<file path="src/rtl/mdr_pkg.sv">
`default_nettype none
// ============================================================================
// Module      : mdr_pkg
// Description : Shared constants and the count-width helper for mdr_buffer.
// Revision    : 1.0 - initial release
// ============================================================================
package mdr_pkg;

    localparam int c_default_width = 16;
    localparam int c_default_depth = 4;

    // Occupancy spans 0..DEPTH+1 (storage plus the output register).
    function automatic int count_width(input int depth);
        return $clog2(depth + 2);
    endfunction

endpackage
`default_nettype wire

</file>
<file path="src/rtl/mdr_storage.sv">
`default_nettype none
// ============================================================================
// Module      : mdr_storage
// Description : Circular storage queue feeding the memory data register.
// Revision    : 1.0 - initial release
// ============================================================================
module mdr_storage
    import mdr_pkg::*;
#(
    parameter int WIDTH = c_default_width,
    parameter int DEPTH = c_default_depth
) (
    input  logic                          clk,
    input  logic                          reset,
    input  logic                          flush_i,
    input  logic                          push_i,
    input  logic [WIDTH-1:0]              wr_data_i,
    input  logic                          pop_i,
    output logic [WIDTH-1:0]              head_data_o,
    output logic                          empty_o,
    output logic                          full_o,
    output logic [count_width(DEPTH)-1:0] occ_o
);

    localparam int CW = count_width(DEPTH);
    localparam int PW = $clog2(DEPTH);

    logic [WIDTH-1:0] mem_q [DEPTH];
    logic [PW-1:0]    wr_ptr_q, wr_ptr_d;
    logic [PW-1:0]    rd_ptr_q, rd_ptr_d;
    logic [CW-1:0]    occ_q, occ_d;
    logic             w_push;
    logic             w_pop;

    assign empty_o     = (occ_q == '0);
    assign full_o      = (occ_q == CW'(DEPTH));
    assign occ_o       = occ_q;
    assign head_data_o = mem_q[rd_ptr_q];

    assign w_push = push_i && !flush_i && !full_o;
    assign w_pop  = pop_i  && !flush_i && !empty_o;

    // DEPTH is a power of two, so pointer increments wrap DEPTH-1 -> 0 naturally.
    always_comb begin
        wr_ptr_d = wr_ptr_q;
        rd_ptr_d = rd_ptr_q;
        occ_d    = occ_q;
        if (flush_i) begin
            wr_ptr_d = '0;
            rd_ptr_d = '0;
            occ_d    = '0;
        end else begin
            if (w_push) wr_ptr_d = wr_ptr_q + PW'(1);
            if (w_pop)  rd_ptr_d = rd_ptr_q + PW'(1);
            case ({w_push, w_pop})
                2'b10:   occ_d = occ_q + CW'(1);
                2'b01:   occ_d = occ_q - CW'(1);
                default: occ_d = occ_q;
            endcase
        end
    end

    always_ff @(posedge clk or posedge reset) begin
        if (reset) begin
            wr_ptr_q <= '0;
            rd_ptr_q <= '0;
            occ_q    <= '0;
        end else begin
            wr_ptr_q <= wr_ptr_d;
            rd_ptr_q <= rd_ptr_d;
            occ_q    <= occ_d;
        end
    end

    always_ff @(posedge clk) begin
        if (w_push) mem_q[wr_ptr_q] <= wr_data_i;
    end

endmodule
`default_nettype wire

</file>
<file path="src/rtl/mdr_buffer.sv">
`default_nettype none
// ============================================================================
// Module      : mdr_buffer
// Description : Memory data register with a circular storage queue behind it.
//               Define MDR_BUFFER_BYPASS_EN for a one-edge push-to-output path.
// Revision    : 1.0 - initial release
// ============================================================================
module mdr_buffer
    import mdr_pkg::*;
#(
    parameter int WIDTH = c_default_width,
    parameter int DEPTH = c_default_depth
) (
    input  logic                          clk,
    input  logic                          reset,
    input  logic                          flush,
    input  logic                          in_valid,
    output logic                          in_ready,
    input  logic [WIDTH-1:0]              in_data,
    output logic                          out_valid,
    input  logic                          out_ready,
    output logic [WIDTH-1:0]              out_data,
    output logic [count_width(DEPTH)-1:0] count
);

    localparam int CW = count_width(DEPTH);

    logic             out_valid_q, out_valid_d;
    logic [WIDTH-1:0] out_data_q, out_data_d;
    logic [WIDTH-1:0] w_head;
    logic             w_st_empty;
    logic             w_st_full;
    logic [CW-1:0]    w_st_occ;
    logic             w_push;
    logic             w_pop;
    logic             w_bypass;
    logic             w_reload;

    // in_ready depends only on registered storage occupancy.
    assign in_ready  = !w_st_full;
    assign out_valid = out_valid_q;
    assign out_data  = out_data_q;
    assign count     = w_st_occ + CW'(out_valid_q);

    assign w_push   = in_valid && in_ready;
    assign w_pop    = out_valid_q && out_ready;
    assign w_reload = (!out_valid_q || w_pop) && !w_st_empty;

`ifdef MDR_BUFFER_BYPASS_EN
    assign w_bypass = w_push && w_st_empty && (!out_valid_q || w_pop);
`else
    assign w_bypass = 1'b0;
`endif

    mdr_storage #(
        .WIDTH (WIDTH),
        .DEPTH (DEPTH)
    ) u_storage (
        .clk         (clk),
        .reset       (reset),
        .flush_i     (flush),
        .push_i      (w_push && !w_bypass),
        .wr_data_i   (in_data),
        .pop_i       (w_reload),
        .head_data_o (w_head),
        .empty_o     (w_st_empty),
        .full_o      (w_st_full),
        .occ_o       (w_st_occ)
    );

    // Flush empties the register but keeps its data (MDR hold).
    always_comb begin
        out_valid_d = out_valid_q;
        out_data_d  = out_data_q;
        if (flush) begin
            out_valid_d = 1'b0;
        end else if (w_bypass) begin
            out_valid_d = 1'b1;
            out_data_d  = in_data;
        end else if (w_reload) begin
            out_valid_d = 1'b1;
            out_data_d  = w_head;
        end else if (w_pop) begin
            out_valid_d = 1'b0;
        end
    end

    always_ff @(posedge clk or posedge reset) begin
        if (reset) begin
            out_valid_q <= 1'b0;
            out_data_q  <= '0;
        end else begin
            out_valid_q <= out_valid_d;
            out_data_q  <= out_data_d;
        end
    end

endmodule
`default_nettype wire

</file>
<file path="config.mk">
export PLATFORM = asap7
export DESIGN_NAME = mdr_buffer
export DESIGN_NICKNAME = d
export VERILOG_FILES = /design/src/rtl/mdr_pkg.sv /design/src/rtl/mdr_storage.sv /design/src/rtl/mdr_buffer.sv
export SDC_FILE = /design/constraint.sdc
export NUM_CORES = 1
export LEC_CHECK = 0
export ABC_AREA = 1
export ABC_CLOCK_PERIOD_IN_PS = 235
export BUFFER_PORTS_ARGS = -buffer_cell BUFx2_ASAP7_75t_R
export CORE_UTILIZATION = 52
export CORNER = BC
export CTS_CLUSTER_SIZE = 28
export DETAILED_ROUTE_END_ITERATION = 10
export GPL_TIMING_DRIVEN = 0
export HOLD_SLACK_MARGIN = 3.0
export PLACE_DENSITY = 0.73
export SLEW_MARGIN = 30
export SYNTH_ARGS = -nofsm -noshare
export SYNTH_HDL_FRONTEND = slang
export SYNTH_SLANG_ARGS = --single-unit
</file>
<file path="constraint.sdc">
# times in ps, capacitances in fF
create_clock -name clk -period 235 [get_ports clk]
set_input_delay 23.5 -clock clk [delete_from_list [all_inputs] [get_ports clk]]
set_output_delay 23.5 -clock clk [all_outputs]
set_load 10 [all_outputs]
</file>
==> run_results.csv, run 1 <==
group,metric,value,unit
run_status,status,"finished, final reports clean",
yosys,synth_area,59.2,um^2
routing,routed_wl,1180,um
pwr,leakage,40.3,nW
yosys,synth_cells,428,
cts,clockRootBuffer,"BUFx4",
cells_and_area,final_nets,575,
yosys,synth-seq-cells,88,
setup_path,cp_cell_sequence,"BUFx6f > INVx1 > NAND2x1 > NOR2x1 > XOR2x2 > BUFx3",
yosys,avgSynthCellArea,0.138,um^2
timing,fmax,4470,MHz
yosys,yosys.area.top_type,"DFFHQNx1",
timing,tightest_slew,146,ps
job,max-cap-violations,0,
setup_path,required,212,ps
setup_path,cp_max_fo,6,
pwr,powerDensity,42300,nW/um^2
routing,drtPass1Iterations,3,
cts,cts.path.max_buffers,2,
cells_and_area,antenna_cells,0,
routing,drt_iter0_markers,85,
cts,clock_latency,48,ps
grt,grt_pass1_wl,1870,um
routing,drcViolationCount,0,
setup_path,cp_num_buf_inv,3,
floorplanning,die_w,12.7,um
routing,wire_per_inst,1.86,um
timing,setup_viol,0,
cells_and_area,final_common_cell,"BUFx2",
cells_and_area,area_delta_synth_final,19.5,%
setup_path,path_class,"reg -> out",
setup_path,crit_family,"buffers and inverters",
setup_path,cp.arrival,200,ps
timing,report.final.slew_viol_count,0,
timing,period_share,95.3,%
placement,gp_congestion,0.558,
pwr,p_total,2.99,mW
hold_path,hold_path_class,"in -> async",
grt,grt_usage,9.30,%
floorplanning,dieArea,161,um^2
cts,cts_made_buffers,9,
cts,path_clk_slew,20,ps
routing,via_count,4131,
yosys,synth-seq-area-share,46.9,%
setup_path,critical-path-slowest-cell,"DFFASRHQNx1",
timing,hold_viol,0,
grt,gr-total-overflow,0,
routing,via_per_inst,6.50,
yosys,ys_warn_count,1,
yosys,yosysUniqueCellTypes,24,
grt,grt_pass1_vias,3712,
timing,rsz0062_at_grt,"no",
timing,min_period,224,ps
cells_and_area,final_cell_mix,"BUFx2, AO21x1, DFFHQNx1",
placement,place.detailed.hpwl,810,um
timing,relSlewSlack,54.3,%
timing,skew,3.62,ps
floorplanning,core-area,112,um^2
cts,cts_tree,"built",
cts,cts.sinks,88,
timing,setup_tns,0,ps
grt,grt_max_degree,25,
floorplanning,start_util,52.9,%
placement,portBuffers,40,
setup_path,critPathMaxStageDelay,45,ps
cts,htree_levels,3,
floorplanning,die_height,12.7,um
floorplanning,num_io_pins,42,
yosys,synth_top_cell_area_share,31.5,%
cells_and_area,drive_above_1_share,35.1,%
floorplanning,core.rowCount,39,
setup_path,endpoint_kind,"output port",
setup_path,setup.worst_path.start_class,"flip-flop",
pwr,ir_worst_vdd,18000,uV
yosys,synthTopCellsByArea,"DFFHQNx1, DFFASRHQNx1, AO21x1",
routing,ant_nets,0,
-- state kept, by name, summed over array words and instances (netlist names) --
signal and count:
u_storage.mem_q 64, out_data 16, u_storage.occ_o 3, u_storage.rd_ptr_q 2
u_storage.wr_ptr_q 2, out_valid 1
-- routing by layer --
metal	global-route usage, %	vias to the layer above	wire, um
M1	-	1639	-
M2	22.9	2218	480
M3	17.4	238	550
M4	2.63	36	116
M5	2.99	0	33
M6	0	0	0
M7	0	-	0
-- power by group --
group / internal [mW] / total (mW) / switching (mW) / leakage [nW]
Sequential: 1.01 / 1.19 / 0.185 / 11.7
Clock: 0.138 / 0.326 / 0.188 / 1.15
Combinational: 0.666 / 1.47 / 0.808 / 27.5
Total: 1.81 / 2.99 / 1.18 / 40.3
-- Yosys cell counts --
master	number
BUFx2	14
XOR2x2	3
AND3x1	2
DFFHQNx1	64
TIEHIx1	1
AND2x4	1
AO21x1	91
AOI21x1	8
DFFASRHQNx1	24
NAND2x2	2
NOR2x1	13
BUFx6f	9
INVx1	38
BUFx12f	2
OA21x2	49
BUFx3	4
NOR2x2	2
OR4x1	2
AND2x2	1
INVx2	1
OAI21x1	34
NAND3x1	4
OR4x2	1
NAND2x1	58
-- timing repair --
item,4_1_cts,5_1_grt
hold endpoints to repair,71,40
pin swaps,1,1
endpoints found under the setup margin,1,1
setup buffers,2,0
hold buffers,35,15
gates resized for setup,0,1
-- worst paths after layout --
check	start	end	slack [ps]	cells after the start
setup / recovery	u_storage.occ_o[0]	count[2]	11	6
hold / removal	reset	out_data[12]	8	2
setup reg to reg	u_storage.occ_o[1]	u_storage.mem_q[1][13]	28	8
hold reg to reg	u_storage.mem_q[0][4]	u_storage.mem_q[0][4]	36	1
max in group asynchronous	reset	out_data[9]	201	2
min in group clk	out_ready	out_valid	11	5
-- area by class of cell --
type	instances	area [um^2]
Inverter	39	1.72
Multi-Input combinational cell	271	26.5
Tie cell	24	1.05
Buffer	29	3.21
Fill cell	606	41.2
Clock buffer	12	1.30
Tap cell	78	2.27
Sequential cell	88	27.8
Timing Repair Buffer	92	6.75
Clock inverter	3	0.219
-- through the flow --
step	hold slack [ps]	std cells	cell area [um^2]	setup WS, ps	util (%)
floorplan	24.8	451	60.2	30.3	-
global placement	32.9	569	65.4	24.1	58.4
detailed placement	33.2	569	65.4	22.7	58.4
CTS	3.08	621	69.7	2.75	62.2
global route	8.78	636	70.8	1.51	63.2
finish	8.22	636	70.8	11.2	63.2
-- cells by family after synthesis --
| kind of cell | count (synthesis) | synth area share, % |
|---|---|---|
| and+or+nand+nor | 86 | 13.8 |
| buffers and inverters | 68 | 8.32 |
| other | 1 | 0.0738 |
| DFF | 88 | 46.9 |
| AOI/OAI and AO/OA | 182 | 30.2 |
| xor gates and xnor gates | 3 | 0.812 |
No activity file was read; power rests on OpenSTA's default activity.
==> run 2: changes to the inputs <==
Settings changed: CORE_UTILIZATION 52 to 28, PLACE_DENSITY 0.73 to not set.
==> run 2 against run 1 <==
Effect of this change: power is 3.6% higher; critical endpoint unchanged; core utilization shrank 28 points; first-iteration DRC count shrank 42%; sequential cell count unchanged; setup slack worse by 0.54 ps; critical path depth is the same; global-route usage fell by 3.4 points; combinational power about the same; wire length grew 9.9%; highest routed layer unchanged.
==> run_results.csv, run 2 (same netlist as run 1, synthesis figures left out) <==
group,metric,value,unit
run_status,status,"finished, final reports clean",
timing,rsz0062_at_grt,"no",
pwr,p_total,3.10,mW
cells_and_area,final_nets,571,
placement,place.detailed.hpwl,912,um
pwr,ir_worst_vdd,8580,uV
floorplanning,die_height,16.5,um
cells_and_area,largest_reg_flops,64,
setup_path,worstReg2RegStart,"u_storage.rd_ptr_q[1]",
setup_path,r2r_end,"out_data[11]",
floorplanning,dieArea,274,um^2
cts,cts.path.max_buffers,2,
placement,dpl.cell_count,597,
floorplanning,core.rowCount,53,
cts,path_clk_slew,19,ps
placement,placed_area,66.3,um^2
pwr,switching_share,38.4,%
setup_path,path_class,"reg -> out",
setup_path,critical-path-slowest-cell,"DFFASRHQNx1",
pwr,powerDensity,43100,nW/um^2
timing,fmax,4460,MHz
cts,cts_tree,"built",
floorplanning,die_w,16.5,um
timing,min_period,224,ps
setup_path,rrSetupSlack,27,ps
cells_and_area,final_cell_mix,"BUFx2, AO21x1, DFFHQNx1",
setup_path,cp.arrival,201,ps
setup_path,cp_max_fo,6,
pwr,leakage,40.8,nW
cells_and_area,fin_cells,661,
timing,setup_tns,0,ps
timing,relSlewSlack,53.1,%
routing,drcViolationCount,0,
grt,grt_pass1_vias,3855,
pwr,power_frac_seq,38.6,%
timing,report.final.slew_viol_count,0,
cells_and_area,design_area,72.0,um^2
cells_and_area,final_common_cell,"BUFx2",
routing,via_count,4095,
cts,clock_latency,49,ps
routing,routed_wl,1300,um
routing,wire_per_inst,1.96,um
setup_path,reg2reg_depth,7,
hold_path,hold_path_class,"in -> async",
setup_path,cp_num_buf_inv,3,
cells_and_area,drive_above_1_share,34.6,%
floorplanning,core-area,207,um^2
setup_path,crit_family,"buffers and inverters",
pwr,p_sw,1.19,mW
grt,grt_max_degree,25,
timing,skew,2.93,ps
routing,drtPass1Iterations,3,
setup_path,critPathMaxStageDelay,44,ps
floorplanning,num_io_pins,42,
grt,grt_usage,5.94,%
cts,cts.sinks,88,
cells_and_area,antenna_cells,0,
setup_path,endpoint_kind,"output port",
routing,ant_nets,0,
timing,tightest_slew,150,ps
placement,gp_congestion,0.564,
cts,clockRootBuffer,"BUFx4",
cts,cts_made_buffers,9,
routing,drt_iter0_markers,49,
grt,grt_pass1_wl,2020,um
cells_and_area,final_util,34.8,%
timing,period_share,95.5,%
setup_path,required,212,ps
timing,setup_viol,0,
routing,via_per_inst,6.20,
job,max-cap-violations,0,
setup_path,setup.worst_path.start_class,"flip-flop",
cells_and_area,top_register,"u_storage.mem_q",
pwr,power_frac_comb,47.7,%
cells_and_area,area_delta_synth_final,21.5,%
cts,htree_levels,3,
placement,portBuffers,40,
floorplanning,start_util,28.6,%
timing,hold_viol,0,
grt,gr-total-overflow,0,
pwr,power.internal,1.91,mW
pwr,p_clk_share,13.8,%
setup_path,cp_cell_sequence,"BUFx6f > INVx1 > NAND2x1 > NOR2x1 > XOR2x2 > BUFx3",
## run 2: cell type report
class / instances / area (um^2)
repair buffers: 88 / 6.46
inverters: 39 / 1.72
fillers: 1020 / 135
tie cells: 24 / 1.05
multi-input cells: 271 / 26.5
flip-flops and latches: 88 / 27.8
plain buffers: 29 / 3.21
clock buffers: 15 / 2.14
well taps: 106 / 3.09
clock inverters: 1 / 0.0437
## run 2: layer usage
metal	vias to the layer above	track usage (%)	part of all wire, %	wire length [um]
M1	1632	-	-	-
M2	2254	13.8	42	547
M3	179	11.5	48	628
M4	30	1.22	6.2	80
M5	0	2.42	3.2	41
M6	0	0	0	0
M7	-	0	0	0
## run 2: worst reg2reg max path, delay by kind of cell (launching register included)
family	cells	stage delay, ps
flops	1	42
compound gates	4	63
buf+inv	3	89
## run 2: what timing repair did
item / in CTS / in global routing
endpoints found under the setup margin: 1 / 1
setup buffers: 2 / 0
resized for setup: 0 / 1
hold buffers: 40 / 6
pin swaps: 1 / 1
hold endpoints to repair: 72 / 16
## run 2: power by group through the flow
stage	clock network, mW	registers (mW)	logic [mW]
after floorplan	0	1.20	1.25
after global placement	0	1.22	1.44
after detailed placement	0	1.22	1.45
after CTS	0.430	1.20	1.48
after global routing	0.446	1.21	1.54
final	0.427	1.20	1.48
## run 2: worst max path at each step
stage / startpoint / slack, ps / depth (start not counted) / to
final: u_storage.occ_o[0] / 11 / 6 / count[2]
after CTS: u_storage.occ_o[0] / 1 / 6 / count[2]
after floorplan: out_valid / 30 / 8 / u_storage.occ_o[0]
after global placement: u_storage.occ_o[1] / 24 / 6 / u_storage.mem_q[3][7]
after global routing: u_storage.occ_o[0] / 1 / 6 / count[2]
after detailed placement: u_storage.occ_o[1] / 24 / 6 / u_storage.mem_q[3][2]
## run 2: through the flow
step | hold slack (ps) | setup WS, ps
floorplan | 24.8 | 30.3
global placement | 32.9 | 24.2
detailed placement | 32.8 | 23.6
CTS | 3.09 | 1.10
global route | 10.1 | 1.37
finish | 8.87 | 10.6
